--- config.mk ---
export PLATFORM = ihp-sg13g2
export DESIGN_NAME = fft_frame_sequencer
export DESIGN_NICKNAME = d
export VERILOG_FILES = /design/src/rtl/fft_frame_sequencer.sv
export SDC_FILE = /design/constraint.sdc
export NUM_CORES = 1
export LEC_CHECK = 0
export ABC_AREA = 1
export BUFFER_PORTS_ARGS = -buffer_cell sg13g2_buf_2
export CORE_MARGIN = 17
export CORE_UTILIZATION = 46
export CTS_CLUSTER_SIZE = 7
export DETAILED_ROUTE_END_ITERATION = 10
export GPL_ROUTABILITY_DRIVEN = 0
export PLACE_DENSITY = 0.82
export SLEW_MARGIN = 10
export SYNTH_ARGS = -nofsm -noshare
export SYNTH_HDL_FRONTEND = slang
export SYNTH_SLANG_ARGS = --single-unit
--- constraint.sdc ---
create_clock -name clk -period 0.85 [get_ports clk]
set_input_delay 0.17 -clock clk [delete_from_list [all_inputs] [get_ports clk]]
set_output_delay 0.17 -clock clk [all_outputs]
set_load 0.02 [all_outputs]
--- src/rtl/fft_frame_sequencer.sv ---
// Frame controller between the ADC sample stream and the FFT core: fills a two-bank
// sample store at bit-reversed addresses and bursts each full bank into the core.
module fft_frame_sequencer #(
    parameter int ADC_DATLEN    = 12,
    parameter int FFT_VLEN      = 16,
    parameter int FFT_VLEN_LOG2 = 4
) (
    input  logic                      clk,
    input  logic                      rst,
    input  logic                      smp_valid,
    input  logic [ADC_DATLEN-1:0]     smp_data,
    output logic                      wr_en,
    output logic                      wr_bank,
    output logic [FFT_VLEN_LOG2-1:0]  wr_addr,
    output logic [ADC_DATLEN-1:0]     wr_data,
    output logic                      rd_bank,
    output logic [FFT_VLEN_LOG2-1:0]  rd_addr,
    input  logic [ADC_DATLEN-1:0]     rd_data,
    output logic [2*ADC_DATLEN-1:0]   fft_in_x,
    output logic                      fft_in_nd,
    input  logic                      fft_out_nd,
    input  logic                      fft_overflow,
    output logic                      bin_valid,
    output logic [FFT_VLEN_LOG2-1:0]  bin_idx,
    output logic                      frame_done,
    output logic                      frame_err,
    output logic                      ovf_flag,
    output logic [7:0]                drop_cnt,
    output logic                      busy
);

    typedef enum logic [1:0] {IDLE, FEED, WAIT, DRAIN} state_t;

    localparam logic [FFT_VLEN_LOG2-1:0] LAST = FFT_VLEN_LOG2'(FFT_VLEN - 1);

    state_t                   state;
    logic [FFT_VLEN_LOG2-1:0] wcnt;
    logic                     fill_bank;
    logic [1:0]               full;
    logic                     feed_d1;
    logic                     accept;
    logic                     fill_last;
    logic                     release_bank;
    logic                     unused_rd_lsb;

    function automatic logic [FFT_VLEN_LOG2-1:0] bitrev(input logic [FFT_VLEN_LOG2-1:0] v);
        logic [FFT_VLEN_LOG2-1:0] r;
        r = '0;
        for (int i = 0; i < FFT_VLEN_LOG2; i++) begin
            r[i] = v[FFT_VLEN_LOG2-1-i];
        end
        return r;
    endfunction

    // Both sides look at the registered full flags, so a sample arriving in the
    // release cycle of its bank is still dropped.
    assign accept        = smp_valid && !full[fill_bank];
    assign fill_last     = accept && (wcnt == LAST);
    assign release_bank  = (state == FEED) && (rd_addr == LAST);
    assign busy          = (state != IDLE);
    assign unused_rd_lsb = rd_data[0];

    always_ff @(posedge clk) begin
        if (rst) begin
            wr_en     <= 1'b0;
            wr_bank   <= 1'b0;
            wr_addr   <= '0;
            wr_data   <= '0;
            wcnt      <= '0;
            fill_bank <= 1'b0;
            drop_cnt  <= 8'd0;
        end else begin
            wr_en <= accept;
            if (accept) begin
                wr_bank <= fill_bank;
                wr_addr <= bitrev(wcnt);
                wr_data <= smp_data;
                wcnt    <= wcnt + 1'b1;
                if (wcnt == LAST) begin
                    fill_bank <= ~fill_bank;
                end
            end
            if (smp_valid && full[fill_bank] && (drop_cnt != 8'hFF)) begin
                drop_cnt <= drop_cnt + 8'd1;
            end
        end
    end

    // Fill and release always target different banks, so both may land together.
    always_ff @(posedge clk) begin
        if (rst) begin
            full <= 2'b00;
        end else begin
            if (fill_last) begin
                full[fill_bank] <= 1'b1;
            end
            if (release_bank) begin
                full[rd_bank] <= 1'b0;
            end
        end
    end

    always_ff @(posedge clk) begin
        if (rst) begin
            state      <= IDLE;
            rd_bank    <= 1'b0;
            rd_addr    <= '0;
            bin_valid  <= 1'b0;
            bin_idx    <= '0;
            frame_done <= 1'b0;
            frame_err  <= 1'b0;
        end else begin
            frame_done <= 1'b0;
            frame_err  <= 1'b0;
            case (state)
                IDLE: begin
                    if (full[rd_bank]) begin
                        rd_addr <= '0;
                        state   <= FEED;
                    end
                end
                FEED: begin
                    if (rd_addr == LAST) begin
                        rd_bank <= ~rd_bank;
                        state   <= WAIT;
                    end else begin
                        rd_addr <= rd_addr + 1'b1;
                    end
                end
                WAIT: begin
                    if (fft_out_nd) begin
                        bin_valid <= 1'b1;
                        bin_idx   <= '0;
                        state     <= DRAIN;
                    end
                end
                DRAIN: begin
                    if (bin_idx == LAST) begin
                        bin_valid  <= 1'b0;
                        frame_done <= 1'b1;
                        state      <= IDLE;
                    end else if (fft_out_nd) begin
                        bin_idx <= bin_idx + 1'b1;
                    end else begin
                        bin_valid <= 1'b0;
                        frame_err <= 1'b1;
                        state     <= IDLE;
                    end
                end
                default: state <= IDLE;
            endcase
        end
    end

    // Two-stage feed pipeline: address cycle, store read cycle, then the core word.
    always_ff @(posedge clk) begin
        if (rst) begin
            feed_d1   <= 1'b0;
            fft_in_nd <= 1'b0;
            fft_in_x  <= '0;
            ovf_flag  <= 1'b0;
        end else begin
            feed_d1   <= (state == FEED);
            fft_in_nd <= feed_d1;
            fft_in_x  <= feed_d1 ? {1'b0, rd_data[ADC_DATLEN-1:1], {ADC_DATLEN{1'b0}}} : '0;
            if (fft_overflow) begin
                ovf_flag <= 1'b1;
            end
        end
    end

endmodule

==> impl_metrics.tcl <==
set metrics [dict create \
    max_clock_freq_mhz 935 \
    antenna_left 0 \
    cp.arrival_ns 1.28 \
    core-area_um2 10100 \
    fillers 372 \
    r2r_cells 8 \
    hold_class "input port to register" \
    rsz0062_at_grt "yes" \
    clk_latency_ns 0.33 \
    die_x_um 138 \
    grt_max_degree 17 \
    crit_path_end_kind "register" \
    vias 2713 \
    syn_area_um2 4940 \
    ios 94 \
    taps 0 \
    drt_iter0_markers 195 \
    synth-seq-cells 61 \
    drv_slew 0 \
    clk_pin_slew_ns 0.03 \
    setup_viol 45 \
    clock_sinks 61 \
    hold_depth 3 \
    grt_pass1_wl_mm 17.4 \
    clockBufferDepth 2 \
    finalHoldViolations 0 \
    critPathKind "register to register" \
    synth_warnings 1 \
    start_util_pct 48.7 \
    first_pass_iters 4 \
    status "finished, violations left" \
    syn_inst 304 \
    timing.hold.ws_ns 0.0246 \
    crit_fanout 8 \
    dp_hpwl_mm 7.60 \
    p_leak_nw 199 \
    n_antenna_cell 0 \
    slowest_stage "dfrbpq_2" \
    drv_cap 0 \
    violations "max-fanout violations, negative setup slack" \
    min_to "ovf_flag" \
    finalClockSkew_ns 0.00387 \
    syn_to_final_growth_pct 67.5 \
    yosys.area.top_type_share_pct 60.5 \
    cp-start-kind "register" \
    place_ws_ns -0.138 \
    r2r_end "drop_cnt[1]" \
    yosys-top-cells-count "dfrbpq_1, inv_1, a21oi_1" \
    drv_fanout 1 \
    drt_wl_total_mm 12.0 \
    slowest_delay_ns 0.20 \
    slew_headroom_pct 91.6 \
    cts-root-buf "buf_4" \
    cts_tree "built" \
    finalCriticalPeriod_ns 1.07 \
    tightestPinTransition_ns 0.210 \
    post_drt_wl_per_cell_um 21.5 \
    htreeDepth 4 \
    yosysTopAreaCell "dfrbpq_1" \
    rrSetupSlack_ns -0.22 \
    reg2reg_from "drop_cnt[2]" \
    period_share_pct 126 \
    port_buffers 79 \
    synth-seq-area-share_pct 60.5 \
    peakVddDrop_mv 8.63 \
    synth_area_leaders "dfrbpq_1, a21oi_1, inv_1, nand2_1, nor2_1" \
    fin_ws_ns -0.220 \
    grtUsageTotal_pct 8.11 \
    required_ns 1.06 \
    antenna_found_initial 0 \
    synth_area_per_cell_um2 16.3 \
    cp_cell_sequence "nand3_1, nor3_2, nand4_1, buf_4, nand2_2, inv_2, nor2_2, nor2_1" \
    drive_gt1_share_pct 36.5 \
    final_core_util_pct 81.6 \
    std_cell_rows 26 \
    p_per_area_nw_per_um2 893 \
    die_area_um2 18900 \
    fin_nets 575 \
    grt_overflow 0 \
    synthFlopType "dfrbpq_1" \
    first_global_vias 2677 \
    cts_made_buffers 17 \
    drc 0 \
    min-delay-start "fft_overflow" \
    yosysMostFrequentCell "dfrbpq_1" \
    viasPerCell 4.85 \
    die_h_um 138 \
    ys_types 23 \
]
[report_power, final]
group | switching [mW] | internal [mW]
Sequential | 0.0403 | 4.04
Clock | 0.859 | 1.58
Combinational | 0.422 | 0.452
[worst max-delay path by stage]
stage | startpoint | end | slack, ns
finish | drop_cnt[2] | drop_cnt[1] | -0.22
CTS | state[1] | busy | -0.11
floorplan | drop_cnt[0] | drop_cnt[0] | -0.14
global placement | fill_bank | wr_data[10] | -0.10
global route | drop_cnt[2] | drop_cnt[1] | -0.30
detailed placement | fill_bank | full[1] | -0.14
[registers in the layout, summed over array words and instances, names as in the netlist, 2 cells and up]
signal	count
rd_addr	4
bin_idx	4
wcnt	4
fft_in_x	11
wr_addr	4
state	2
drop_cnt	8
wr_data	12
full	2
[layer usage]
layer / global-route usage [%] / up-vias / wire (um)
Metal5: 0 / - / 0
Metal4: 0 / 0 / 593
Metal3: 11.1 / 86 / 4420
Metal2: 22.9 / 1211 / 6980
Metal1: - / 1416 / -
[timing repair]
| item | in CTS | in global routing |
|---|---|---|
| hold endpoints to repair | 12 | 0 |
| resized for setup | 75 | 53 |
| setup endpoints to repair | 55 | 57 |
| setup buffers | 17 | 13 |
| gates cloned | 0 | 0 |
| hold buffers | 12 | 0 |
| pin swaps | 19 | 16 |
[cell type report]
class	instances	area [um2]	share of cell area (%)
Sequential cell	61	3020	36.5
Timing Repair Buffer	174	2250	27.2
Multi-Input combinational cell	171	1690	20.4
Tie cell	74	537	6.49
Clock buffer	29	479	5.79
Inverter	47	285	3.44
Clock inverter	3	16.3	0.197
[critical path, delay by kind of cell (launching register included)]
kind	cells	cell delay [ns]
DFF	1	0.20
buffers and inverters	2	0.18
and+or+nand+nor	6	0.57
[placed cells by master, fill, tap and decap left out, drive strengths merged]
cell,instances
inv,50
buf,191
a22oi,2
nand4,1
xnor2,5
nand2b,3
nor2b,15
dlygate4sd3,12
nand2,36
o21ai,22
nand3,13
a21oi,34
dfrbpq,61
nor2,31
nor3,9
tielo,13
tiehi,61
[kinds of logic (layout without fill, tap and decap cells)]
kind of cell	count (synthesis)	count (layout)	share of synthesized area, %
XOR/XNOR	5	5	1.47
buffers and inverters	70	253	8.96
AO/OA/AOI/OAI	58	58	10.7
flip-flops	61	61	60.5
AND/OR/NAND/NOR	108	108	18.1
other	2	74	0.294
[stage by stage]
stage,cells,instance area (um2),setup TNS (ns),total power [mW]
2_1_floorplan,376,5500,-1.39,4.42
3_3_place_gp,489,6500,-1.90,4.65
3_5_place_dp,489,6500,-3.35,4.66
4_1_cts,549,7830,-3.01,7.30
5_1_grt,559,8280,-9.32,7.65
6_report,559,8280,-5.14,7.39
Power figures use the tool's default switching activity.
